<file path="config.mk">
export PLATFORM = asap7
export DESIGN_NAME = edge_mem_ctrl
export DESIGN_NICKNAME = d
export VERILOG_FILES = /design/src/rtl/edge_ctrl_pkg.sv /design/src/rtl/edge_addr_gen.sv /design/src/rtl/edge_mem_ctrl.sv
export SDC_FILE = /design/constraint.sdc
export NUM_CORES = 1
export LEC_CHECK = 0
export BUFFER_PORTS_ARGS = -buffer_cell BUFx2_ASAP7_75t_R
export CORE_AREA = 1 1 24.7 24.9
export CORNER = TC
export DETAILED_ROUTE_END_ITERATION = 8
export DIE_AREA = 0 0 25.7 25.9
export PLACE_DENSITY_LB_ADDON = 0.2
export SLEW_MARGIN = 30
export SYNTH_ARGS = -nofsm -noshare
export SYNTH_HDL_FRONTEND = slang
export SYNTH_SLANG_ARGS = --single-unit
</file>
<file path="constraint.sdc">
# times in ps, capacitances in fF
create_clock -name clk -period 740 [get_ports clk]
set_input_delay 148 -clock clk [delete_from_list [all_inputs] [get_ports clk]]
set_output_delay 148 -clock clk [all_outputs]
set_load 1 [all_outputs]
</file>
<file path="src/rtl/edge_ctrl_pkg.sv">
// Shared types and constants for the Sobel engine memory sequencer.
package edge_ctrl_pkg;

    typedef enum logic [2:0] {
        ST_IDLE = 3'd0,
        ST_RD   = 3'd1,
        ST_WR   = 3'd2,
        ST_RESP = 3'd3,
        ST_HOLD = 3'd4
    } state_e;

    localparam logic [1:0] ED_MODE_IDLE  = 2'b00;
    localparam logic [1:0] ED_MODE_FILL  = 2'b01;
    localparam logic [1:0] ED_MODE_WRITE = 2'b10;

    localparam logic [3:0] FULL_BEATS  = 4'd12;
    localparam logic [3:0] REUSE_BEATS = 4'd6;
    localparam logic [3:0] WR_BEATS    = 4'd2;

    // First column fetched when the two left columns are recycled.
    localparam logic [1:0] REUSE_COL = 2'd2;

    // Window byte slot: row*4 + col.
    function automatic logic [3:0] slot_idx(input logic [1:0] row, input logic [1:0] col);
        return {row, col};
    endfunction

endpackage

</file>
<file path="src/rtl/edge_addr_gen.sv">
// Beat sequencer: beat/row/col counters and a running row-base adder that
// produce the registered memory byte address and the window slot of the current beat.
module edge_addr_gen
    import edge_ctrl_pkg::*;
#(
    parameter int ADDR_W = 24,
    parameter int PIX_W  = 20
) (
    input  logic              clk,
    input  logic              n_rst,
    input  logic              load_rd_i,
    input  logic              load_wr_i,
    input  logic              advance_i,
    input  logic              reuse_i,
    input  logic [ADDR_W-1:0] src_base_i,
    input  logic [ADDR_W-1:0] dst_base_i,
    input  logic [PIX_W-1:0]  rpixnum_i,
    input  logic [PIX_W-1:0]  wpixnum_i,
    input  logic [11:0]       image_width_i,
    output logic [ADDR_W-1:0] addr_o,
    output logic [3:0]        slot_o,
    output logic              first_o,
    output logic              last_o
);

    logic [ADDR_W-1:0] row_base_q, row_base_d;
    logic [ADDR_W-1:0] addr_q, addr_d;
    logic [1:0]        col_q, col_d;
    logic [1:0]        col_start_q, col_start_d;
    logic [1:0]        row_q, row_d;
    logic [3:0]        beat_q, beat_d;
    logic [3:0]        beats_q, beats_d;

    // Next counter/address values for a sequence start or an acked beat.
    always_comb begin
        row_base_d  = row_base_q;
        addr_d      = addr_q;
        col_d       = col_q;
        col_start_d = col_start_q;
        row_d       = row_q;
        beat_d      = beat_q;
        beats_d     = beats_q;
        if (load_rd_i) begin
            col_start_d = reuse_i ? REUSE_COL : 2'd0;
            row_base_d  = src_base_i + ADDR_W'(rpixnum_i);
            col_d       = col_start_d;
            row_d       = 2'd0;
            beat_d      = 4'd0;
            beats_d     = reuse_i ? REUSE_BEATS : FULL_BEATS;
            addr_d      = row_base_d + ADDR_W'(col_d);
        end else if (load_wr_i) begin
            col_start_d = 2'd0;
            row_base_d  = dst_base_i + ADDR_W'(wpixnum_i);
            col_d       = 2'd0;
            row_d       = 2'd0;
            beat_d      = 4'd0;
            beats_d     = WR_BEATS;
            addr_d      = row_base_d;
        end else if (advance_i) begin
            beat_d = beat_q + 4'd1;
            // Row wrap: add one row length instead of multiplying.
            if (col_q == 2'd3) begin
                col_d      = col_start_q;
                row_d      = row_q + 2'd1;
                row_base_d = row_base_q + ADDR_W'(image_width_i);
            end else begin
                col_d = col_q + 2'd1;
            end
            addr_d = row_base_d + ADDR_W'(col_d);
        end else begin
            addr_d = addr_q;
        end
    end

    // Counter and address registers.
    always_ff @(posedge clk or negedge n_rst) begin
        if (!n_rst) begin
            row_base_q  <= '0;
            addr_q      <= '0;
            col_q       <= 2'd0;
            col_start_q <= 2'd0;
            row_q       <= 2'd0;
            beat_q      <= 4'd0;
            beats_q     <= 4'd0;
        end else begin
            row_base_q  <= row_base_d;
            addr_q      <= addr_d;
            col_q       <= col_d;
            col_start_q <= col_start_d;
            row_q       <= row_d;
            beat_q      <= beat_d;
            beats_q     <= beats_d;
        end
    end

    assign addr_o  = addr_q;
    assign slot_o  = slot_idx(row_q, col_q);
    assign first_o = (beat_q == 4'd0);
    assign last_o  = (beat_q == beats_q - 4'd1);

endmodule

</file>
<file path="src/rtl/edge_mem_ctrl.sv">
// Sobel engine memory sequencer: 3x4 window fetch and 2-pixel write over a byte SRAM port.
// Optional column reuse between horizontally adjacent fills: EDGE_COL_REUSE_EN.
module edge_mem_ctrl
    import edge_ctrl_pkg::*;
#(
    parameter int ADDR_W = 24,
    parameter int PIX_W  = 20
) (
    input  logic              clk,
    input  logic              n_rst,
    input  logic              ed_start,
    input  logic [1:0]        ed_mode,
    input  logic              fill_buff,
    input  logic [PIX_W-1:0]  rpixnum,
    input  logic [PIX_W-1:0]  wpixnum,
    input  logic [15:0]       wdata,
    input  logic [11:0]       image_width,
    input  logic [ADDR_W-1:0] src_base,
    input  logic [ADDR_W-1:0] dst_base,
    output logic              buff_filled,
    output logic [95:0]       rdata,
    output logic              dfb,
    output logic              mem_req,
    output logic              mem_we,
    output logic [ADDR_W-1:0] mem_addr,
    output logic [7:0]        mem_wdata,
    input  logic [7:0]        mem_rdata,
    input  logic              mem_ack
);

    state_e      state_q, state_d;
    logic        mem_req_q, mem_req_d;
    logic        mem_we_q, mem_we_d;
    logic [7:0]  mem_wdata_q, mem_wdata_d;
    logic [7:0]  wdata_hi_q, wdata_hi_d;
    logic [95:0] rdata_q, rdata_d;
    logic        buff_filled_q, buff_filled_d;
    logic        dfb_q, dfb_d;
    logic        load_rd_s, load_wr_s, advance_s, ack_s;
    logic        reuse_hit_s, reuse_fill_s;
    logic [3:0]  slot_s;
    logic        first_s, last_s;

    edge_addr_gen #(.ADDR_W(ADDR_W), .PIX_W(PIX_W)) u_addr_gen (
        .clk           (clk),
        .n_rst         (n_rst),
        .load_rd_i     (load_rd_s),
        .load_wr_i     (load_wr_s),
        .advance_i     (advance_s),
        .reuse_i       (reuse_hit_s),
        .src_base_i    (src_base),
        .dst_base_i    (dst_base),
        .rpixnum_i     (rpixnum),
        .wpixnum_i     (wpixnum),
        .image_width_i (image_width),
        .addr_o        (mem_addr),
        .slot_o        (slot_s),
        .first_o       (first_s),
        .last_o        (last_s)
    );

    assign ack_s = mem_req_q && mem_ack;

    // Sequencer next state, handshake outputs and window capture.
    always_comb begin
        state_d       = state_q;
        mem_req_d     = mem_req_q;
        mem_we_d      = mem_we_q;
        mem_wdata_d   = mem_wdata_q;
        wdata_hi_d    = wdata_hi_q;
        rdata_d       = rdata_q;
        buff_filled_d = 1'b0;
        dfb_d         = 1'b0;
        load_rd_s     = 1'b0;
        load_wr_s     = 1'b0;
        advance_s     = 1'b0;
        case (state_q)
            ST_IDLE: begin
                if (ed_mode == ED_MODE_FILL && fill_buff) begin
                    state_d   = ST_RD;
                    mem_req_d = 1'b1;
                    mem_we_d  = 1'b0;
                    load_rd_s = 1'b1;
                end else if (ed_mode == ED_MODE_WRITE) begin
                    state_d     = ST_WR;
                    mem_req_d   = 1'b1;
                    mem_we_d    = 1'b1;
                    mem_wdata_d = wdata[7:0];
                    wdata_hi_d  = wdata[15:8];
                    load_wr_s   = 1'b1;
                end else begin
                    state_d = ST_IDLE;
                end
            end
            ST_RD: begin
                if (ack_s) begin
                    // Left columns are recycled only once new data starts arriving.
                    if (first_s && reuse_fill_s) begin
                        for (int r = 0; r < 3; r++) begin
                            rdata_d[r*32 +: 16] = rdata_q[r*32+16 +: 16];
                        end
                    end else begin
                        rdata_d = rdata_q;
                    end
                    rdata_d[{slot_s, 3'b000} +: 8] = mem_rdata;
                    if (last_s) begin
                        state_d       = ST_RESP;
                        mem_req_d     = 1'b0;
                        buff_filled_d = 1'b1;
                    end else begin
                        advance_s = 1'b1;
                    end
                end else begin
                    state_d = ST_RD;
                end
            end
            ST_WR: begin
                if (ack_s) begin
                    if (last_s) begin
                        state_d   = ST_RESP;
                        mem_req_d = 1'b0;
                        dfb_d     = 1'b1;
                    end else begin
                        advance_s   = 1'b1;
                        mem_wdata_d = wdata_hi_q;
                    end
                end else begin
                    state_d = ST_WR;
                end
            end
            ST_RESP: begin
                state_d = ST_HOLD;
            end
            ST_HOLD: begin
                if (ed_mode == ED_MODE_IDLE) begin
                    state_d = ST_IDLE;
                end else begin
                    state_d = ST_HOLD;
                end
            end
            default: begin
                state_d   = ST_IDLE;
                mem_req_d = 1'b0;
            end
        endcase
    end

    // Sequencer and output registers.
    always_ff @(posedge clk or negedge n_rst) begin
        if (!n_rst) begin
            state_q       <= ST_IDLE;
            mem_req_q     <= 1'b0;
            mem_we_q      <= 1'b0;
            mem_wdata_q   <= 8'h00;
            wdata_hi_q    <= 8'h00;
            rdata_q       <= '0;
            buff_filled_q <= 1'b0;
            dfb_q         <= 1'b0;
        end else begin
            state_q       <= state_d;
            mem_req_q     <= mem_req_d;
            mem_we_q      <= mem_we_d;
            mem_wdata_q   <= mem_wdata_d;
            wdata_hi_q    <= wdata_hi_d;
            rdata_q       <= rdata_d;
            buff_filled_q <= buff_filled_d;
            dfb_q         <= dfb_d;
        end
    end

`ifdef EDGE_COL_REUSE_EN
    logic [PIX_W-1:0] last_pix_q, last_pix_d;
    logic             reuse_vld_q, reuse_vld_d;
    logic             reuse_fill_q, reuse_fill_d;

    assign reuse_hit_s  = reuse_vld_q && (rpixnum == last_pix_q + {{(PIX_W-2){1'b0}}, 2'b10});
    assign reuse_fill_s = reuse_fill_q;

    // Last filled index and validity; ed_start low always wins over a completing fill.
    always_comb begin
        last_pix_d   = last_pix_q;
        reuse_fill_d = reuse_fill_q;
        reuse_vld_d  = reuse_vld_q;
        if (load_rd_s) begin
            last_pix_d   = rpixnum;
            reuse_fill_d = reuse_hit_s;
        end else begin
            last_pix_d = last_pix_q;
        end
        if (!ed_start) begin
            reuse_vld_d = 1'b0;
        end else if (buff_filled_d) begin
            reuse_vld_d = 1'b1;
        end else begin
            reuse_vld_d = reuse_vld_q;
        end
    end

    // Reuse tracking registers.
    always_ff @(posedge clk or negedge n_rst) begin
        if (!n_rst) begin
            last_pix_q   <= '0;
            reuse_vld_q  <= 1'b0;
            reuse_fill_q <= 1'b0;
        end else begin
            last_pix_q   <= last_pix_d;
            reuse_vld_q  <= reuse_vld_d;
            reuse_fill_q <= reuse_fill_d;
        end
    end
`else
    logic unused_start_s;

    assign reuse_hit_s    = 1'b0;
    assign reuse_fill_s   = 1'b0;
    assign unused_start_s = ed_start;
`endif

    assign mem_req     = mem_req_q;
    assign mem_we      = mem_we_q;
    assign mem_wdata   = mem_wdata_q;
    assign rdata       = rdata_q;
    assign buff_filled = buff_filled_q;
    assign dfb         = dfb_q;

endmodule

</file>
<file path="asap7_excerpts/config.mk">
# Excerpt of asap7/config.mk
# The design's config.mk overrides what is set with ?=.
export DONT_USE_CELLS          = *x1p*_ASAP7* *xp*_ASAP7*
export DONT_USE_CELLS          += SDF* ICG*
export IO_PLACER_H             ?= M4
export IO_PLACER_V             ?= M5
export MIN_ROUTING_LAYER       ?= M2
export MIN_CLK_ROUTING_LAYER   ?= M4
export MAX_ROUTING_LAYER       ?= M7
</file>
<file path="asap7_excerpts/tech.lef">
# Excerpt of asap7/lef/asap7_tech_1x_201209.lef
LAYER M2
  TYPE ROUTING ;
  DIRECTION HORIZONTAL ;
  WIDTH 0.018 ;
  PITCH 0.045 0.036 ;
END M2
LAYER M3
  TYPE ROUTING ;
  DIRECTION VERTICAL ;
  PITCH 0.036 ;
  WIDTH 0.018 ;
END M3
LAYER M4
  TYPE ROUTING ;
  DIRECTION HORIZONTAL ;
  PITCH 0.048 ;
  WIDTH 0.024 ;
END M4
LAYER M5
  TYPE ROUTING ;
  DIRECTION VERTICAL ;
  PITCH 0.048 ;
  WIDTH 0.024 ;
END M5
LAYER M6
  TYPE ROUTING ;
  DIRECTION HORIZONTAL ;
  PITCH 0.064 ;
  WIDTH 0.032 ;
END M6
LAYER M7
  TYPE ROUTING ;
  DIRECTION VERTICAL ;
  PITCH 0.064 ;
  WIDTH 0.032 ;
  TYPE ROUTING ;
  DIRECTION VERTICAL ;
END M7
# Excerpt of asap7/lef/asap7sc7p5t_28_R_1x_220121a.lef
SITE asap7sc7p5t
  CLASS CORE ;
  SIZE 0.054 BY 0.270 ;
END asap7sc7p5t
</file>
<file path="asap7_excerpts/setRC.tcl">
# Excerpt of asap7/setRC.tcl
# kohm/um and fF/um, for estimates until the routed wires are extracted.
set_layer_rc -layer M2 -resistance 4.62311E-02 -capacitance 1.84542E-01
set_layer_rc -layer M3 -resistance 3.63251E-02 -capacitance 1.53955E-01
set_layer_rc -layer M4 -resistance 2.03083E-02 -capacitance 1.89434E-01
set_layer_rc -layer M5 -resistance 1.93005E-02 -capacitance 1.71593E-01
set_layer_rc -layer M6 -resistance 1.18619E-02 -capacitance 1.76146E-01
set_layer_rc -layer M7 -resistance 1.25311E-02 -capacitance 1.47030E-01
set_wire_rc -signal -resistance 3.23151E-02 -capacitance 1.73323E-01
set_wire_rc -clock -resistance 5.13971E-02 -capacitance 1.44549E-01
</file>
<file path="asap7_excerpts/cells.lib">
/* Excerpt of the cell library that the flow read, with its values unchanged. It holds, for a
   selection of cell families, the type with the most instances after synthesis of run 1. Some cells
   of the worst setup path after layout of run 1 are included. Delay tables are given for some arcs
   of that path, cut to the rows and columns near its slews and loads. Of an arc's conditions, only
   those that set its delay on the path are kept. Units and nominal conditions, the same in each
   file, are given once. Everything else is left out. */
/* asap7/lib/NLDM/asap7sc7p5t_AO_RVT_TT_nldm_211120.lib.gz */
library (asap7sc7p5t_AO_RVT_TT_nldm_211120) {
  delay_model : table_lookup;
  capacitive_load_unit (1,ff);
  leakage_power_unit : "1pW";
  time_unit : "1ps";
  voltage_unit : "1V";
  nom_temperature : 25;
  nom_voltage : 0.7;
  operating_conditions (PVT_0P7V_25C) {
    process : 1;
    temperature : 25;
    voltage : 0.7;
  }
  lu_table_template (delay_template_7x7_x1) {
    variable_1 : input_net_transition;
    variable_2 : total_output_net_capacitance;
  }
  cell (AO21x1_ASAP7_75t_R) {
    area : 0.08748;
    leakage_power () {
      value : 121.333;
    }
    pin (Y) {
      direction : output;
      function : "(A1 * A2) + (B)";
    }
    pin (A1) {
      direction : input;
      capacitance : 0.556025;
      rise_capacitance : 0.556025;
      fall_capacitance : 0.547479;
    }
    pin (A2) {
      direction : input;
      capacitance : 0.57002;
      rise_capacitance : 0.57002;
      fall_capacitance : 0.56961;
    }
    pin (B) {
      direction : input;
      capacitance : 0.570737;
      rise_capacitance : 0.56451;
      fall_capacitance : 0.570737;
    }
  }
  cell (AO221x2_ASAP7_75t_R) {
    area : 0.16038;
    pin (Y) {
      direction : output;
      function : "(A1 * A2) + (B1 * B2) + (C)";
      timing () {
        related_pin : "B2";
        timing_sense : positive_unate;
        timing_type : combinational;
        when : "(A1 * !A2 * B1 * !C)";
        cell_fall (delay_template_7x7_x1) {
          index_1 ("5, 10, 20");
          index_2 ("2.88, 5.76");
          values ( \
            "38.2271, 44.8608", \
            "39.481, 46.1092", \
            "42.2351, 48.8747" \
          );
        }
      }
    }
    pin (A1) {
      direction : input;
      capacitance : 0.47135;
      rise_capacitance : 0.464397;
      fall_capacitance : 0.47135;
    }
    pin (A2) {
      direction : input;
      capacitance : 0.437134;
      rise_capacitance : 0.435145;
      fall_capacitance : 0.437134;
    }
    pin (B1) {
      direction : input;
      capacitance : 0.517559;
      rise_capacitance : 0.51737;
      fall_capacitance : 0.517559;
    }
    pin (B2) {
      direction : input;
      capacitance : 0.484716;
      rise_capacitance : 0.484716;
      fall_capacitance : 0.479205;
    }
    pin (C) {
      direction : input;
      capacitance : 0.481283;
      rise_capacitance : 0.474707;
      fall_capacitance : 0.481283;
    }
  }
}
/* asap7/lib/NLDM/asap7sc7p5t_INVBUF_RVT_TT_nldm_220122.lib.gz */
library (asap7sc7p5t_INVBUF_RVT_TT_nldm_211120) {
  lu_table_template (delay_template_7x7_x1) {
    variable_1 : input_net_transition;
    variable_2 : total_output_net_capacitance;
  }
  cell (INVx1_ASAP7_75t_R) {
    area : 0.04374;
    leakage_power () {
      value : 51.1588;
    }
    pin (Y) {
      direction : output;
      function : "!A";
      timing () {
        related_pin : "A";
        timing_sense : negative_unate;
        timing_type : combinational;
        cell_fall (delay_template_7x7_x1) {
          index_1 ("20, 40, 80, 160");
          index_2 ("0.72, 1.44");
          values ( \
            "10.1061, 13.3743", \
            "13.269, 17.8226", \
            "17.3575, 23.7179", \
            "22.5185, 31.2389" \
          );
        }
      }
    }
    pin (A) {
      direction : input;
      capacitance : 0.619928;
      rise_capacitance : 0.619928;
      fall_capacitance : 0.619647;
    }
  }
}
/* asap7/lib/NLDM/asap7sc7p5t_SEQ_RVT_TT_nldm_220123.lib */
library (asap7sc7p5t_SEQ_RVT_TT_nldm_220123) {
  cell (DFFASRHQNx1_ASAP7_75t_R) {
    area : 0.37908;
    leakage_power () {
      value : 288.555;
    }
    pin (QN) {
      direction : output;
      function : "IQN";
    }
    pin (CLK) {
      direction : input;
      capacitance : 0.462899;
      rise_capacitance : 0.462899;
      fall_capacitance : 0.461096;
    }
    pin (D) {
      direction : input;
      capacitance : 0.561679;
      rise_capacitance : 0.561679;
      fall_capacitance : 0.558755;
    }
    pin (RESETN) {
      direction : input;
      capacitance : 0.73979;
      rise_capacitance : 0.73979;
      fall_capacitance : 0.737324;
    }
    pin (SETN) {
      direction : input;
      capacitance : 1.07945;
      rise_capacitance : 1.07724;
      fall_capacitance : 1.07945;
    }
    ff (IQN,IQNN) {
      clear : "!SETN";
      clocked_on : "CLK";
      next_state : "!D";
      preset : "!RESETN";
    }
  }
}
/* asap7/lib/NLDM/asap7sc7p5t_SIMPLE_RVT_TT_nldm_211120.lib.gz */
library (asap7sc7p5t_SIMPLE_RVT_TT_nldm_211120) {
  lu_table_template (delay_template_7x7_x1) {
    variable_1 : input_net_transition;
    variable_2 : total_output_net_capacitance;
  }
  cell (AND2x2_ASAP7_75t_R) {
    area : 0.08748;
    leakage_power () {
      value : 149.786;
    }
    pin (Y) {
      direction : output;
      function : "(A * B)";
      timing () {
        related_pin : "A";
        timing_sense : positive_unate;
        timing_type : combinational;
        cell_fall (delay_template_7x7_x1) {
          index_1 ("20, 40, 80");
          index_2 ("1.44, 2.88");
          values ( \
            "25.4196, 28.5315", \
            "32.0602, 35.2617", \
            "42.0096, 45.4473" \
          );
        }
      }
    }
    pin (A) {
      direction : input;
      capacitance : 0.483326;
      rise_capacitance : 0.483326;
      fall_capacitance : 0.470103;
    }
    pin (B) {
      direction : input;
      capacitance : 0.526322;
      rise_capacitance : 0.526025;
      fall_capacitance : 0.526322;
    }
  }
  cell (NAND2x1_ASAP7_75t_R) {
    area : 0.08748;
    pin (Y) {
      direction : output;
      function : "(!A) + (!B)";
      timing () {
        related_pin : "A";
        timing_sense : negative_unate;
        timing_type : combinational;
        cell_rise (delay_template_7x7_x1) {
          index_1 ("40, 80, 160");
          index_2 ("2.88, 5.76");
          values ( \
            "32.1452, 43.7216", \
            "43.9521, 58.3469", \
            "60.5689, 80.4883" \
          );
        }
      }
    }
    pin (A) {
      direction : input;
      capacitance : 0.990183;
      rise_capacitance : 0.990183;
      fall_capacitance : 0.953971;
    }
    pin (B) {
      direction : input;
      capacitance : 0.990331;
      rise_capacitance : 0.988843;
      fall_capacitance : 0.990331;
    }
  }
  cell (OR3x1_ASAP7_75t_R) {
    area : 0.08748;
    pin (Y) {
      direction : output;
      function : "(A) + (B) + (C)";
      timing () {
        related_pin : "B";
        timing_sense : positive_unate;
        timing_type : combinational;
        cell_fall (delay_template_7x7_x1) {
          index_1 ("10, 20, 40");
          index_2 ("5.76, 11.52, 23.04");
          values ( \
            "48.3869, 67.5059, 104.964", \
            "50.7821, 69.9154, 107.366", \
            "55.3883, 74.5117, 111.955" \
          );
        }
      }
    }
    pin (A) {
      direction : input;
      capacitance : 0.591509;
      rise_capacitance : 0.591509;
      fall_capacitance : 0.589412;
    }
    pin (B) {
      direction : input;
      capacitance : 0.553062;
      rise_capacitance : 0.541743;
      fall_capacitance : 0.553062;
    }
    pin (C) {
      direction : input;
      capacitance : 0.553348;
      rise_capacitance : 0.540973;
      fall_capacitance : 0.553348;
    }
  }
  cell (XNOR2x2_ASAP7_75t_R) {
    area : 0.16038;
    pin (Y) {
      direction : output;
      function : "(A * B) + (!A * !B)";
      timing () {
        related_pin : "B";
        timing_sense : negative_unate;
        timing_type : combinational;
        when : "!A";
        cell_fall (delay_template_7x7_x1) {
          index_1 ("40, 80, 160");
          index_2 ("1.44, 2.88, 5.76");
          values ( \
            "42.1618, 45.8018, 51.7357", \
            "47.7911, 51.4048, 57.3205", \
            "55.7011, 59.3283, 65.2642" \
          );
        }
      }
    }
    pin (A) {
      direction : input;
      capacitance : 0.972655;
      rise_capacitance : 0.968393;
      fall_capacitance : 0.972655;
    }
    pin (B) {
      direction : input;
      capacitance : 0.940348;
      rise_capacitance : 0.940348;
      fall_capacitance : 0.83577;
    }
  }
}
</file>
# [Word-level counts from Yosys, hierarchy flattened]
# Cells that the tools add are included.
[op_classes] n_mux=71 magnitude_cmp=0 add_sub_neg=9 shifts=2 div_mod_pow=0 eq_ne=15 bitwise=2 n_reduce_logical=17 n_mul=0
[op_table] op="24-bit 2-to-1 mux" count=10
[op_table] op="16-bit 2-to-1 mux" count=12
[op_table] op="96-bit bitwise mux" count=1
[op_table] op="8-bit by 9-bit variable shift with 96-bit output (first input constant)" count=1
[op_table] op="8-bit by 9-bit variable part select with 96-bit output" count=1
[op_table] op="24-bit by 20-bit adder with 24-bit output" count=2
[op_table] op="8-bit 2-to-1 mux" count=4
[op_table] op="2-bit 2-to-1 mux" count=15
[op_table] op="24-bit by 12-bit adder with 24-bit output" count=1
[op_table] op="24-bit by 2-bit adder with 24-bit output" count=1
[op_table] op="4-bit 2-to-1 mux" count=5
[op_table] op="1-bit 2-to-1 mux" count=17
[op_table] op="8-bit one-hot mux with 2 select lines" count=1
[op_table] op="3-bit one-hot mux with 5 select lines" count=1
[op_table] op="3-bit 2-to-1 mux" count=4
[op_table] op="7-bit negator with 9-bit output" count=1
[op_table] op="2-bit inequality test (second input constant)" count=4
[op_table] op="3-bit by 2-bit == test with 1-bit output (second input constant)" count=2
[op_table] op="2-bit AND reduction" count=3
[op_table] op="2-bit nonzero test" count=3
[op_table] op="3-bit nonzero test" count=2
[op_table] op="5-bit AND reduction" count=1
[op_table] op="2-bit by 1-bit adder with 2-bit output (second input constant)" count=2
[op_table] op="4-bit by 1-bit adder with 4-bit output (second input constant)" count=1
[op_table] op="other kinds (16)" count=21
[word_totals] romBits=0 latch_bits=0 reg_bits=181 elab_cells=131 memories=0 ramBits=0

# [Logic depth before layout (Yosys ltp)]
# Gate-level depths: netlist of run 1.
[depth] ltp_word=12 mapped_depth=15 mapped_depth_nobuf=15

# [Modules after synthesis]
# A second synthesis of run 1 with hierarchy kept.
[hier_totals] cells_unflattened=1590 area_unflattened_um2=206.059
[modules_own_cells] mod="edge_addr_gen" n_inst=1 area_per_inst_um2=121.962 seq_area_each_um2=22.745 cells_per_inst=992
[modules_own_cells] mod="edge_mem_ctrl" n_inst=1 area_per_inst_um2=84.097 seq_area_each_um2=45.111 cells_per_inst=598

# [Worst setup path after synthesis of run 1]
# Ideal clock, no wire load.
[synth_timing] kind="input-to-reg" startpoint="input image_width[0]" endpoint="register u_addr_gen.addr_q[23] (netlist: u_addr_gen.addr_o[23])" arrival_ps=572.2 cell_stages=14 n_path_buf=1 setup_slack_ps=159.2 setup_time_ps=8.7 required_time_ps=731.3 path_cell_list="AND2x2 FAx1 INVx1 MAJx2 AO221x2 AND3x2 OR3x1 BUFx3 NAND2x1 XNOR2x2 OR5x1 OR4x1 AO21x1 AO221x1"
[synth_between] elab_chain_cells=9
[synth_rtl] item="from (decl)" line="edge_mem_ctrl.sv:17" text="input logic [11:0] image_width,"
[synth_rtl] item="24-bit by 12-bit adder with 24-bit output" line="edge_addr_gen.sv:65" text="row_base_d = row_base_q + ADDR_W'(image_width_i);"
[synth_rtl] item="24-bit 2-to-1 mux" line="edge_addr_gen.sv:62" text="if (col_q == 2'd3) begin"
[synth_rtl] item="24-bit 2-to-1 mux" line="edge_addr_gen.sv:59" text="end else if (advance_i) begin"
[synth_rtl] item="24-bit 2-to-1 mux" line="edge_addr_gen.sv:51" text="end else if (load_wr_i) begin"
[synth_rtl] item="24-bit 2-to-1 mux" line="edge_addr_gen.sv:43" text="if (load_rd_i) begin"
[synth_rtl] item="24-bit by 2-bit adder with 24-bit output" line="edge_addr_gen.sv:69" text="addr_d = row_base_d + ADDR_W'(col_d);"
[synth_rtl] item="24-bit 2-to-1 mux" line="edge_addr_gen.sv:59"
[synth_rtl] item="24-bit 2-to-1 mux" line="edge_addr_gen.sv:51"
[synth_rtl] item="24-bit 2-to-1 mux" line="edge_addr_gen.sv:43"
[synth_rtl] item="to (signal assigned)" line="edge_addr_gen.sv:87" text="addr_q <= addr_d;"
[synth_rtl] item="to (decl)" line="edge_addr_gen.sv:27" text="logic [ADDR_W-1:0] addr_q, addr_d;"
# No other way between the ends. The select of a mux whose other input is x is not followed.
# A chain may end at the register's enable or synchronous reset.

# [Final worst setup path of run 1]
[layout_timing] startpoint="register u_addr_gen.row_base_q[0]" endpoint="register u_addr_gen.addr_q[23] (netlist: u_addr_gen.addr_o[23])"
[layout_between] elab_chain_cells=9
[layout_rtl] item="from (decl)" line="edge_addr_gen.sv:26" text="logic [ADDR_W-1:0] row_base_q, row_base_d;"
[layout_rtl] item="from (signal assigned)" line="edge_addr_gen.sv:86" text="row_base_q <= row_base_d;"
[layout_rtl] item="24-bit by 12-bit adder with 24-bit output" line="edge_addr_gen.sv:65"
[layout_rtl] item="24-bit 2-to-1 mux (*)" line="edge_addr_gen.sv:62"
[layout_rtl] item="24-bit 2-to-1 mux (*)" line="edge_addr_gen.sv:59"
[layout_rtl] item="24-bit 2-to-1 mux (*)" line="edge_addr_gen.sv:51"
[layout_rtl] item="24-bit 2-to-1 mux (*)" line="edge_addr_gen.sv:43"
[layout_rtl] item="24-bit by 2-bit adder with 24-bit output (*)" line="edge_addr_gen.sv:69"
[layout_rtl] item="24-bit 2-to-1 mux (*)" line="edge_addr_gen.sv:59"
[layout_rtl] item="24-bit 2-to-1 mux (*)" line="edge_addr_gen.sv:51"
[layout_rtl] item="24-bit 2-to-1 mux (*)" line="edge_addr_gen.sv:43"
# Every way passes the cells marked *; elsewhere a longest branch is shown, timed or not. The select of a mux whose other input is x is not followed.

# [Cells and area after synthesis of run 1, for the excerpt's cell types]
[synth_cell_usage] cell_type="INVx1" count=208 total_area_um2=9.098
[synth_cell_usage] cell_type="DFFASRHQNx1" count=177 total_area_um2=67.097
[synth_cell_usage] cell_type="AO21x1" count=148 total_area_um2=12.947
[synth_cell_usage] cell_type="AND2x2" count=107 total_area_um2=9.360
[synth_cell_usage] cell_type="XNOR2x2" count=60 total_area_um2=9.623
[synth_cell_usage] cell_type="NAND2x1" count=56 total_area_um2=4.899
[synth_cell_usage] cell_type="OR3x1" count=37 total_area_um2=3.237
[synth_cell_usage] cell_type="AO221x2" count=1 total_area_um2=0.160
[synth_cell_usage] cell_type="types not in the excerpt (44)" count=676 total_area_um2=77.376
[synth_cell_usage] cell_type="total" count=1470 total_area_um2=193.797

# [Slew, load and delay along the final worst setup path of run 1]
# Loads are pin plus wire capacitance. Wire resistance can move a delay away from a plain table lookup.
[layout_launch] kind="reg-to-reg" launch_clock_arrival_ps=80.7
[layout_arcs] cell_type="DFFASRHQNx1" pins="CLK -> QN" edges="rise -> rise" wire_delay_in_ps=0.0 input_transition_ps=14.7 output_load_fF=3.97 cell_delay_ps=73.5
[layout_arcs] cell_type="INVx2" pins="A -> Y" edges="rise -> fall" wire_delay_in_ps=0.2 input_transition_ps=49.9 output_load_fF=5.72 cell_delay_ps=25.9
[layout_arcs] cell_type="AND2x2" pins="A -> Y" edges="fall -> fall" wire_delay_in_ps=0.6 input_transition_ps=30.7 output_load_fF=1.59 cell_delay_ps=29.3
[layout_arcs] cell_type="FAx1" pins="CI -> CON" edges="fall -> rise" wire_delay_in_ps=0.1 input_transition_ps=10.9 output_load_fF=1.74 cell_delay_ps=28.5
[layout_arcs] cell_type="INVx1" pins="A -> Y" edges="rise -> fall" wire_delay_in_ps=0.1 input_transition_ps=50.0 output_load_fF=1.13 cell_delay_ps=17.1
[layout_arcs] cell_type="MAJx2" pins="C -> Y" edges="fall -> fall" wire_delay_in_ps=0.1 input_transition_ps=19.1 output_load_fF=2.14 cell_delay_ps=32.9
[layout_arcs] cell_type="AO221x2" pins="B2 -> Y" edges="fall -> fall" wire_delay_in_ps=0.4 input_transition_ps=15.3 output_load_fF=5.25 cell_delay_ps=45.7
[layout_arcs] cell_type="AND3x2" pins="B -> Y" edges="fall -> fall" wire_delay_in_ps=1.3 input_transition_ps=29.5 output_load_fF=2.67 cell_delay_ps=27.8
[layout_arcs] cell_type="OR3x1" pins="B -> Y" edges="fall -> fall" wire_delay_in_ps=0.1 input_transition_ps=14.0 output_load_fF=11.05 cell_delay_ps=65.5
[layout_arcs] cell_type="NAND2x1" pins="A -> Y" edges="fall -> rise" wire_delay_in_ps=2.6 input_transition_ps=85.8 output_load_fF=3.82 cell_delay_ps=49.9
[layout_arcs] cell_type="XNOR2x2" pins="B -> Y" edges="rise -> fall" wire_delay_in_ps=0.1 input_transition_ps=57.0 output_load_fF=1.27 cell_delay_ps=44.1
[layout_arcs] cell_type="OR5x1" pins="D -> Y" edges="fall -> fall" wire_delay_in_ps=0.1 input_transition_ps=11.9 output_load_fF=1.76 cell_delay_ps=52.3
[layout_arcs] cell_type="OR4x1" pins="C -> Y" edges="fall -> fall" wire_delay_in_ps=0.1 input_transition_ps=24.2 output_load_fF=0.74 cell_delay_ps=39.9
[layout_arcs] cell_type="AO21x1" pins="A2 -> Y" edges="fall -> fall" wire_delay_in_ps=0.1 input_transition_ps=14.0 output_load_fF=0.61 cell_delay_ps=21.0
[layout_arcs] cell_type="AO221x1" pins="B2 -> Y" edges="fall -> fall" wire_delay_in_ps=0.0 input_transition_ps=11.1 output_load_fF=0.70 cell_delay_ps=28.9
[layout_capture] arrival_ps=669.2 required_time_ps=812.7 setup_slack_ps=143.4

==> parameters.txt, run 1 <==
Parameter                              Value

Detailed routing
  M4 wire len    377 µm
  First drt pass iteration count    4
  Wire length per cell    2.44 µm
  Ratio of routed vias to standard cells    7.22
  M2 routed wirelength after detailed routing    1.98 mm
  Vias    14900
  Total Routed Length    5.05 mm
  Number of nets still failing antenna checks after routing    0
  Final routed DRC violation total    0
  M3 wire length    2.52 mm
  Initial detailed-routing violation count    302

Die
  Die ar.    666 µm²
  Number of top-level pins    263
  Floorplan row count    88
  Initial core utilization    34.5%
  Die Wd    25.7 µm
  Floorplan die height    ~26 µm
  Placeable core region    approximately 560 µm²

Clock tree
  Hold_buf cts    0
  Clock-pin slew on the worst setup and hold paths    15 ps
  Cts repair resizes    0
  Setup Fix Bufs, Post-CTS    0
  TritonCTS clock tree    built
  Total number of clock tree sinks    approximately 180
  Buffers from clock root to sink, at most    2
  Latest clock arrival within the worst-skew pair    84 ps
  H-tree level count    4
  Cts bufs inserted    17
  Clock tree root buffer cell    BUFx8_ASAP7_75t_R

GRT
  Wire length of the first global-routing pass    about 7.7 mm
  Via count of the first global-routing pass    13500
  Maximum number of pins on one net before global-route repair    123
  Total GRT Usage    9.13%
  GRT Residual Overflow    0

Power
  Clock power frac    20.1%
  Highest ir drop seen on vdd    2100 µV
  Ratio of total power to cell area    between 6000 and 7000 mW/mm²
  Power share of the sequential group    a little over a quarter
  Internal power component    953 µW
  Leak pwr    0.179 µW
  Switching portion of total power    40.5%
  Share of power burned in combinational logic    52.6%
  Switching power    648 µW

Final layout
  Number of antenna diodes    0
  Fraction of final layout cells with drive strength greater than 1    39.0%
  Share of the core filled with cells in the final layout    between 40% and 50%
  Layout-stage area growth over the synthesis result    19.4%
  Nets    2015
  Layout filler cell count    a little under 3000

Placed design
  Post-Place Setup Slack    approximately 84 ps
  Estimated wirelength of the detail-placed design    3.90 mm
  Count of buffers inserted at the top-level ports    261
  Placer Congestion    around 0.56

Timing
  Shortest period the worst path allows    a little under 600 ps
  Setup repair after global routing missed its margin    no
  Setup-violating endpoint count in the final report    0
  Total negative setup slack    0 ps
  Clock Skews    7.99 ps
  Final worst path period share    80.6%
  Transition time at the pin with the least slew margin    206 ps
  Worst hold slack    55.7 ps
  Max Clk Rate    1680 MHz
  Slew Viols, Final    0
  Final worst slack    143 ps
  Fin. Hold Viols    0
  Max transition margin    35.6%

Synth
  Syn. warnings    1
  Post-synthesis async set-or-reset flop share    100%
  Top post-synthesis cells by area    DFFASRHQNx1_ASAP7_75t_R (35%), AO21x1_ASAP7_75t_R (6.7%), XOR2x2_ASAP7_75t_R (5.4%)
  Cell variety after synth    52
  Average footprint of a synthesized cell    0.132 µm²
  Sequential fraction of the synthesis area    34.6%
  Number of storage elements in the synthesis netlist    177
  Cells after Synth    1470
  Largest area contributor in the synthesized netlist    DFFASRHQNx1_ASAP7_75t_R
  Area of the mapped netlist    194 µm²
  Primary FF master, synth    DFFASRHQNx1_ASAP7_75t_R
  Share of Yosys cell area claimed by the top area cell type    34.6%

Setup path
  Startpoint types    flip-flop
  Type of the worst setup path    flip-flop to flip-flop
  CP Capture Type    flip-flop
  R2r worst-path depth    14
  End of the worst register-to-register path    u_addr_gen.addr_o[23]
  Critical path data required time    813 ps
  FF-to-FF setup slack    143 ps
  Origin of the worst setup path    u_addr_gen.row_base_q[0]
  Arrival time of the worst setup path    669 ps
  CP max FO    11
  Launch point of the worst reg-to-reg path    u_addr_gen.row_base_q[0]

Worst hold path
  Number of cells on the worst hold path    1
  Endpoint, Worst Hold    rdata[18]
  Kind of path behind the tightest hold check    flip-flop to flip-flop
  Hold Path Origin    rdata[18]

Flow run
  Max-cap check violation count    0

Status
  Outcome    finished, final reports clean
[per-layer routing]
metal | GRT usage [%] | share of wire (%) | up-vias
M1 | - | - | 5619
M2 | 20.5 | 39 | 8399
M3 | 18.6 | 50 | 773
M4 | 2.80 | 7.5 | 138
M5 | 2.63 | 3.4 | 0
M6 | 0 | 0 | 0
M7 | 0 | 0 | -
[worst max path at each step]
stage	end	slack, ps
after floorplan	u_addr_gen.addr_o[23]	159
after global placement	u_addr_gen.addr_o[23]	87
after detailed placement	u_addr_gen.addr_o[23]	84
after CTS	u_addr_gen.addr_o[23]	147
after global routing	u_addr_gen.addr_o[23]	129
final	u_addr_gen.addr_o[23]	143
[per-stage QoR]
step	std cells	cell area, µm²	total power [µW]
detailed placement	2035	222	1290
floorplan	1646	201	1120
global placement	2033	222	1280
finish	2068	231	1600
global route	2068	231	1670
CTS	2067	231	1610
[logic make-up (layout without fill, tap and decap cells)]
| logic type | after synthesis | count (layout) | synth area share, % |
|---|---|---|---|
| AND/OR/NAND/NOR | 452 | 452 | 21.4 |
| AO/OA/AOI/OAI | 410 | 410 | 23.6 |
| adder cells (fa/ha/maj) | 34 | 34 | 2.49 |
| buffers and inverters | 269 | 515 | 7.35 |
| other | 1 | 177 | 0.0226 |
| XOR/XNOR | 127 | 127 | 10.5 |
| flip-flops | 177 | 177 | 34.6 |
[power by group through the flow]
| stage | Combinational (µW) | Clock [µW] | Sequential, µW |
|---|---|---|---|
| 6_report | 842 | 322 | 437 |
| 5_1_grt | 886 | 337 | 442 |
| 3_5_place_dp | 843 | 0 | 443 |
| 3_3_place_gp | 834 | 0 | 442 |
| 4_1_cts | 846 | 327 | 437 |
| 2_1_floorplan | 696 | 0 | 429 |
[cell usage after synthesis (all sizes together), types with 4 or more instances]
cell type / number
AOI221: 8
AO32: 12
AND5: 10
NAND2: 56
AOI21: 12
INV: 211
MAJ: 29
DFFASRHQN: 177
OR4: 5
OA22: 5
NOR3: 4
OR2: 33
AND4: 21
OA31: 4
XNOR2: 62
AOI211: 8
OAI21: 48
OA211: 27
OA21: 82
BUF: 58
AO21: 149
AND2: 109
FA: 5
AO221: 15
OR5: 5
AND3: 101
NAND3: 5
XOR2: 65
NOR2: 66
AO22: 15
AOI22: 17
OR3: 37
[cell type report]
type	instances	area, µm²	share of cell area (%)
tie	177	7.74	3.35
sequential	177	67.1	29.0
timing repair buffer	272	20.7	8.94
inverter	211	9.33	4.03
multi-input combinational	1023	112	48.6
clock inverter	14	3.46	1.49
tap	176	5.13	2.22
clock buffer	18	5.48	2.37
[cell usage in the layout (no fill, tap or decap), types with 4 or more instances in the layout]
| cell type | count |
|---|---|
| AND4x1_ASAP7_75t_R | 17 |
| OA22x2_ASAP7_75t_R | 5 |
| XNOR2x2_ASAP7_75t_R | 60 |
| AO22x1_ASAP7_75t_R | 15 |
| AO32x1_ASAP7_75t_R | 12 |
| OR4x1_ASAP7_75t_R | 5 |
| DFFASRHQNx1_ASAP7_75t_R | 177 |
| XOR2x2_ASAP7_75t_R | 65 |
| BUFx16f_ASAP7_75t_R | 16 |
| OR3x1_ASAP7_75t_R | 37 |
| MAJx2_ASAP7_75t_R | 29 |
| NAND2x1_ASAP7_75t_R | 56 |
| AO21x1_ASAP7_75t_R | 147 |
| INVx1_ASAP7_75t_R | 208 |
| AO221x1_ASAP7_75t_R | 14 |
| OR2x2_ASAP7_75t_R | 33 |
| BUFx2_ASAP7_75t_R | 260 |
| AND2x2_ASAP7_75t_R | 107 |
| NOR2x1_ASAP7_75t_R | 66 |
| CKINVDCx6p67_ASAP7_75t_R | 4 |
| AOI21x1_ASAP7_75t_R | 12 |
| FAx1_ASAP7_75t_R | 5 |
| OAI21x1_ASAP7_75t_R | 48 |
| OR5x1_ASAP7_75t_R | 5 |
| AND5x1_ASAP7_75t_R | 9 |
| AOI221x1_ASAP7_75t_R | 8 |
| AOI22x1_ASAP7_75t_R | 17 |
| OA211x2_ASAP7_75t_R | 27 |
| TIEHIx1_ASAP7_75t_R | 177 |
| NAND3x1_ASAP7_75t_R | 5 |
| AOI211x1_ASAP7_75t_R | 8 |
| AND3x1_ASAP7_75t_R | 99 |
| BUFx3_ASAP7_75t_R | 6 |
| NOR3x1_ASAP7_75t_R | 4 |
| OA21x2_ASAP7_75t_R | 82 |
| OA31x2_ASAP7_75t_R | 4 |
| AND4x2_ASAP7_75t_R | 4 |
[state kept, by name (all words and copies together), names as in the netlist]
register / flops
mem_we: 1
rdata: 96
buff_filled: 1
u_addr_gen.row_base_q: 24
mem_req: 1
state_q: 3
dfb: 1
u_addr_gen.addr_o: 24
wdata_hi_q: 8
u_addr_gen.row_q: 2
u_addr_gen.col_q: 2
u_addr_gen.beats_q: 2
u_addr_gen.beat_q: 4
mem_wdata: 8
[critical path: stages (launching register included)]
cell and delay, ps:
DFFASRHQNx1_ASAP7_75t_R 74, INVx2_ASAP7_75t_R 26, AND2x2_ASAP7_75t_R 29, FAx1_ASAP7_75t_R 29, INVx1_ASAP7_75t_R 17, MAJx2_ASAP7_75t_R 33, AO221x2_ASAP7_75t_R 46, AND3x2_ASAP7_75t_R 28
OR3x1_ASAP7_75t_R 66, NAND2x1_ASAP7_75t_R 50, XNOR2x2_ASAP7_75t_R 44, OR5x1_ASAP7_75t_R 52, OR4x1_ASAP7_75t_R 40, AO21x1_ASAP7_75t_R 21, AO221x1_ASAP7_75t_R 29
Note: power is estimated with default switching activity, not from simulation.
==> run 2: changes to the inputs <==
==> constraint.sdc (replaced) <==
# times in ps, capacitances in fF
create_clock -name clk -period 496 [get_ports clk]
set_input_delay 99.2 -clock clk [delete_from_list [all_inputs] [get_ports clk]]
set_output_delay 99.2 -clock clk [all_outputs]
set_load 1 [all_outputs]
==> parameters.txt, run 2 (synthesis gave the netlist of run 1 again) <==
Parameter                              Value

Final layout
  FF+latch area    67.1 µm² (unchanged)
  Most used cells in the layout excluding fill and tap cells    BUFx2_ASAP7_75t_R (262), INVx1_ASAP7_75t_R (208), DFFASRHQNx1_ASAP7_75t_R (177), TIEHIx1_ASAP7_75t_R (177), AO21x1_ASAP7_75t_R (148)
  Combined area of the multi-input logic cells    113 µm² (+0.40%)
  Post-layout instance area    242 µm² (+4.5%)
  Most common cell after layout, fill and taps aside    BUFx2_ASAP7_75t_R
  Layout-stage area growth over the synthesis result    24.8%
  Number of antenna diodes    0 (unchanged)
  Nets    2131 (+5.8%)
  Fraction of final layout cells with drive strength greater than 1    42.6% (+3.6 points)
  Flip-flop count of the largest register after layout    96 (unchanged)
  Layout filler cell count    2973 (+1.6%)
  Share of the core filled with cells in the final layout    43.0% (+1.9 points)

Die
  Placeable core region    562 µm² (unchanged)
  Number of top-level pins    263 (unchanged)
  Initial core utilization    34.5% (unchanged)
  Die ar.    666 µm² (unchanged)
  Floorplan die height    25.9 µm (unchanged)
  Die Wd    25.7 µm (unchanged)
  Floorplan row count    88 (unchanged)

Timing
  Fin. Hold Viols    0 (unchanged)
  Slew Viols, Final    0 (unchanged)
  Max transition margin    55.8% (+20 points)
  Max Clk Rate    1920 MHz (+15%)
  Setup repair after global routing missed its margin    yes
  Clock Skews    9.35 ps (+1.36 ps)
  Final worst path period share    105% (+24 points)
  Shortest period the worst path allows    521 ps (-75.9 ps)
  Transition time at the pin with the least slew margin    141 ps (-64.6 ps)
  Final worst slack    -24.6 ps (-168 ps)
  Setup-violating endpoint count in the final report    10 (+10)

GRT
  GRT Residual Overflow    0 (unchanged)
  Total GRT Usage    9.37% (+0.24 points)
  Maximum number of pins on one net before global-route repair    73 (-41%)
  Via count of the first global-routing pass    14100 (+4.2%)
  Wire length of the first global-routing pass    7.83 mm (+2.2%)

Worst hold path
  Kind of path behind the tightest hold check    input port to async pin

Setup path
  FF-to-FF setup slack    -25 ps (-168 ps)
  CP max FO    5 (-6)
  R2r worst-path depth    15 (+1)
  Launch point of the worst reg-to-reg path    u_addr_gen.row_base_q[0]
  Startpoint types    flip-flop
  Arrival time of the worst setup path    593 ps (-76 ps)
  Category of cells accounting for the largest share of critical-path delay    simple AND/OR/NAND/NOR gates
  Number of buffers and inverters on the critical path    3 (+1)
  Cells along the critical path    INVx2 > AND2x2 > FAx1 > INVx1 > MAJx2 > AO221x2 > AND3x2 > OR3x1 > BUFx6f > AND3x1 > OR5x1 > OR5x1 > OR4x1 > AO21x1 > AO221x1
  Type of the worst setup path    flip-flop to flip-flop
  Crit-path slowest cell    DFFASRHQNx1_ASAP7_75t_R
  Critical path data required time    568 ps (-245 ps)
  End of the worst register-to-register path    u_addr_gen.addr_o[23]
  Most frequent cell on the critical path    OR5x1_ASAP7_75t_R
  Largest stage delay on the critical path    65 ps (-9 ps)
  CP Capture Type    flip-flop

Detailed routing
  Ratio of routed vias to standard cells    6.97 (-3.4%)
  Final routed DRC violation total    0 (unchanged)
  Number of nets still failing antenna checks after routing    0 (unchanged)
  Wire length per cell    2.36 µm (-3.5%)
  Vias    15200 (+2.0%)
  First drt pass iteration count    5 (+1)
  Total Routed Length    5.15 mm (+1.9%)
  Initial detailed-routing violation count    215 (-29%)

Placed design
  Count of buffers inserted at the top-level ports    261 (unchanged)
  Estimated wirelength of the detail-placed design    4.13 mm (+5.8%)
  Placed instance area    232 µm² (+4.4%)
  Placer Congestion    0.561 (+0.99%)

Clock tree
  Hold_buf cts    0 (unchanged)
  Buffers from clock root to sink, at most    2 (unchanged)
  Cts bufs inserted    17 (unchanged)
  Latest clock arrival within the worst-skew pair    85 ps (about the same)
  Clock-pin slew on the worst setup and hold paths    15 ps (about the same)
  Clock tree root buffer cell    BUFx8_ASAP7_75t_R
  Total number of clock tree sinks    177 (unchanged)
  H-tree level count    4 (unchanged)
  TritonCTS clock tree    built

Flow run
  Max-cap check violation count    0 (unchanged)

Power
  Ratio of total power to cell area    10300 mW/mm² (+49%)
  Highest ir drop seen on vdd    2690 µV (+28%)
  Leak pwr    0.195 µW (+8.7%)

Status
  Violations in the final reports    setup timing
  Outcome    finished with violations
-- run 2: per-layer routing --
metal | wire length [µm] | vias up | GRT usage [%] | share of wire (%)
M1 | - | 5852 | - | -
M2 | 2040 | 8488 | 20.9 | 40
M3 | 2520 | 726 | 19.2 | 49
M4 | 415 | 158 | 3.16 | 8.1
M5 | 162 | 4 | 2.50 | 3.1
M6 | 0 | 2 | 0 | 0
M7 | 0 | - | 0 | 0
-- run 2: area by class of cell --
class                      count  area share [%]
multi-input combinational   1023            46.7
sequential                   177            27.7
timing repair buffer         388            12.9
inverter                     211            3.86
tie                          177            3.20
clock buffer                  20            2.37
tap                          176            2.12
clock inverter                12            1.16
-- run 2: worst max-delay path by stage --
| stage | startpoint | end | slack, ps | cells past startpoint |
|---|---|---|---|---|
| after floorplan | image_width[0] | u_addr_gen.addr_o[23] | -31 | 14 |
| after global placement | wpixnum[0] | u_addr_gen.addr_o[19] | -75 | 16 |
| after detailed placement | wpixnum[0] | u_addr_gen.addr_o[19] | -74 | 16 |
| after CTS | u_addr_gen.row_base_q[0] | u_addr_gen.addr_o[23] | -24 | 15 |
| after global routing | u_addr_gen.row_base_q[0] | u_addr_gen.addr_o[23] | -42 | 15 |
| final | u_addr_gen.row_base_q[0] | u_addr_gen.addr_o[23] | -25 | 15 |
-- run 2: report_power, final --
| part | leakage (µW) | total (µW) | switching [µW] | internal [µW] |
|---|---|---|---|---|
| logic | 0.152 | 1390 | 682 | 709 |
| clock network | 0.0107 | 462 | 202 | 261 |
| registers | 0.0320 | 646 | 93.4 | 553 |
-- run 2: timing repair --
action | CTS | global route
pin swaps | 4 | 6
setup buffers | 2 | 3
setup endpoints to repair | 11 | 15
cloned | 1 | 0
resized for setup | 4 | 1
-- run 2: through the flow --
step	worst slack, ps	power [µW]	hold slack (ps)	cells	setup TNS [ps]
2_1_floorplan	-31.3	1680	54.7	1646	-200
6_report	-24.6	2500	21.4	2184	-104
3_5_place_dp	-73.8	2030	56.9	2145	-1082
4_1_cts	-24.1	2510	30.7	2180	-120
5_1_grt	-41.6	2600	15.9	2184	-320
3_3_place_gp	-74.7	2030	56.3	2145	-1039
-- run 2: worst register-to-register path, delay by kind of cell (launching register included) --
| family | cells | stage delay, ps |
|---|---|---|
| simple gates | 7 | 245 |
| compound gates | 3 | 90 |
| flops | 1 | 65 |
| fa+ha+maj | 2 | 57 |
| buf+inv | 3 | 52 |
==> run 3: changes to the inputs <==
--- a/config.mk
+++ b/config.mk
@@ -11,6 +11,7 @@
 export DETAILED_ROUTE_END_ITERATION = 8
 export DIE_AREA = 0 0 25.7 25.9
 export PLACE_DENSITY_LB_ADDON = 0.2
+export REMOVE_ABC_BUFFERS = 1
 export SLEW_MARGIN = 30
 export SYNTH_ARGS = -nofsm -noshare
 export SYNTH_HDL_FRONTEND = slang
==> parameters.txt, run 3 (synthesis gave the netlist of run 1 again) <==
Parameter                              Value

Clock tree
  H-tree level count    4 (unchanged)
  TritonCTS clock tree    built
  Clock tree root buffer cell    BUFx8_ASAP7_75t_R
  Hold_buf cts    0 (unchanged)
  Latest clock arrival within the worst-skew pair    87 ps (+2 ps)
  Cts bufs inserted    17 (unchanged)
  Clock-pin slew on the worst setup and hold paths    14 ps (about the same)
  Buffers from clock root to sink, at most    2 (unchanged)
  Total number of clock tree sinks    177 (unchanged)

Power
  Ratio of total power to cell area    10300 mW/mm² (+0.11%)
  Switching power    971 µW (-0.57%)
  Clock power frac    18.5% (about the same)
  Total design power    2490 µW (-0.42%)
  Leak pwr    0.194 µW (-0.39%)
  Internal power component    1520 µW (-0.32%)
  Power share of the sequential group    25.9% (about the same)
  Highest ir drop seen on vdd    3580 µV (+33%)
  Switching portion of total power    39.0% (-0.058 points)
  Share of power burned in combinational logic    55.7% (about the same)

Detailed routing
  Ratio of routed vias to standard cells    7.03 (+0.87%)
  Vias    15300 (+0.73%)
  Final routed DRC violation total    0 (unchanged)
  Wire length per cell    2.30 µm (-2.6%)
  Number of nets still failing antenna checks after routing    0 (unchanged)
  Total Routed Length    5.01 mm (-2.7%)
  Initial detailed-routing violation count    231 (+7.4%)
  First drt pass iteration count    4 (-1)

Placed design
  Placer Congestion    0.558 (-0.66%)
  Cells after DPL    2140 (-0.23%)
  Count of buffers inserted at the top-level ports    261 (unchanged)
  Placed instance area    231 µm² (-0.24%)
  Estimated wirelength of the detail-placed design    3.90 mm (-5.6%)

Setup path
  CP Capture Type    flip-flop
  Type of the worst setup path    flip-flop to flip-flop
  Arrival time of the worst setup path    584 ps (-9 ps)
  CP max FO    9 (+4)
  Critical path data required time    571 ps (+3 ps)
  Startpoint types    flip-flop

Final layout
  Fraction of final layout cells with drive strength greater than 1    42.5% (-0.086 points)
  Number of antenna diodes    0 (unchanged)
  Layout-stage area growth over the synthesis result    24.1%
  Most common cell after layout, fill and taps aside    BUFx2_ASAP7_75t_R
  Nets    2129 (-0.094%)
  Post-layout instance area    241 µm² (-0.53%)
  Flip-flop count of the largest register after layout    96 (unchanged)
  Most used cells in the layout excluding fill and tap cells    BUFx2_ASAP7_75t_R (260), INVx1_ASAP7_75t_R (208), DFFASRHQNx1_ASAP7_75t_R (177), TIEHIx1_ASAP7_75t_R (177), AO21x1_ASAP7_75t_R (148)
  Fin cells    2181 (-0.14%)

Die
  Floorplan die height    25.9 µm (unchanged)
  Die Wd    25.7 µm (unchanged)
  Initial core utilization    34.5% (unchanged)
  Placeable core region    562 µm² (unchanged)
  Number of top-level pins    263 (unchanged)
  Die ar.    666 µm² (unchanged)
  Floorplan row count    88 (unchanged)

Timing
  Shortest period the worst path allows    509 ps (-12.0 ps)
  Max transition margin    43.9% (-12 points)
  Max Clk Rate    1970 MHz (+2.4%)
  Setup repair after global routing missed its margin    yes
  Total negative setup slack    -43.3 ps (+61.1 ps)
  Fin. Hold Viols    0 (unchanged)
  Final worst path period share    103% (-2.4 points)
  Setup-violating endpoint count in the final report    7 (-3)
  Clock Skews    13.6 ps (+4.30 ps)
  Final worst slack    -12.7 ps (+12.0 ps)
  Slew Viols, Final    0 (unchanged)
  Transition time at the pin with the least slew margin    180 ps (+38.2 ps)

Worst hold path
  Kind of path behind the tightest hold check    input port to async pin

GRT
  GRT Residual Overflow    0 (unchanged)
  Via count of the first global-routing pass    14100 (-0.11%)
  Wire length of the first global-routing pass    7.62 mm (-2.7%)
  Total GRT Usage    9.00% (-0.37 points)
  Maximum number of pins on one net before global-route repair    68 (-6.8%)

Flow run
  Max-cap check violation count    0 (unchanged)

Status
  Violations in the final reports    setup timing
  Outcome    finished with violations
-- run 3: worst max-delay path, stage by stage, from the launching register on --
cell and delay [ps]:
DFFASRHQNx1_ASAP7_75t_R 66, INVx2_ASAP7_75t_R 13, AND2x4_ASAP7_75t_R 21, FAx1_ASAP7_75t_R 25
INVx1_ASAP7_75t_R 16, MAJx2_ASAP7_75t_R 31, AO221x2_ASAP7_75t_R 38, AND3x2_ASAP7_75t_R 25
OR3x1_ASAP7_75t_R 33, BUFx6f_ASAP7_75t_R 24, AND3x1_ASAP7_75t_R 20, OR5x1_ASAP7_75t_R 52
OR5x1_ASAP7_75t_R 49, OR4x1_ASAP7_75t_R 39, AO21x1_ASAP7_75t_R 22, AO221x1_ASAP7_75t_R 29
-- run 3: per-stage QoR --
| stage | worst slack, ps | hold WS [ps] | utilization [%] |
|---|---|---|---|
| after floorplan | -55.9 | 54.7 | - |
| after global placement | -78.6 | 56.4 | 41.2 |
| after detailed placement | -77.9 | 56.8 | 41.2 |
| after CTS | -22.7 | 30.7 | 42.7 |
| after global routing | -26.2 | 29.6 | 42.8 |
| final | -12.7 | 33.2 | 42.8 |
-- run 3: cell type report --
class | instances | area, µm²
Clock buffer | 18 | 5.51
Clock inverter | 13 | 2.30
Fill cell | 2915 | 321
Inverter | 211 | 9.33
Multi-Input combinational cell | 1023 | 113
Sequential cell | 177 | 67.1
Tap cell | 176 | 5.13
Tie cell | 177 | 7.74
Timing Repair Buffer | 386 | 30.6
-- run 3: repair_timing --
item,in CTS,in global routing
gates resized for setup,3,4
setup buffers,4,7
setup endpoints to repair,10,14
pin swaps,6,17
endpoints found under the hold margin,0,0
-- run 3: power by group through the flow --
stage          clock network, µW  registers [µW]  logic [µW]
2_1_floorplan                  0             652         978
3_3_place_gp                   0             651        1360
3_5_place_dp                   0             651        1370
4_1_cts                      468             644        1380
5_1_grt                      482             650        1460
6_report                     460             644        1390
-- run 3: per-layer routing --
| layer | track usage [%] | up-vias | routed length (µm) |
|---|---|---|---|
| M2 | 21.1 | 8553 | 2050 |
| M6 | 0 | 0 | 0 |
| M3 | 17.8 | 818 | 2380 |
| M7 | 0 | - | 0 |
| M4 | 2.75 | 121 | 432 |
| M5 | 2.32 | 2 | 147 |
| M1 | - | 5847 | - |
-- run 3: final timing paths --
kind	start	depth (start not counted)	slack, ps	endpoint
setup / recovery	u_addr_gen.row_base_q[0]	15	-13	u_addr_gen.addr_o[23]
max in group asynchronous	n_rst	2	325	rdata[57]
hold reg to reg	rdata[8]	1	56	rdata[8]
min in group clk	wdata[12]	2	36	wdata_hi_q[4]
hold / removal	n_rst	1	33	mem_wdata[2]
setup reg to reg	u_addr_gen.row_base_q[0]	15	-13	u_addr_gen.addr_o[23]
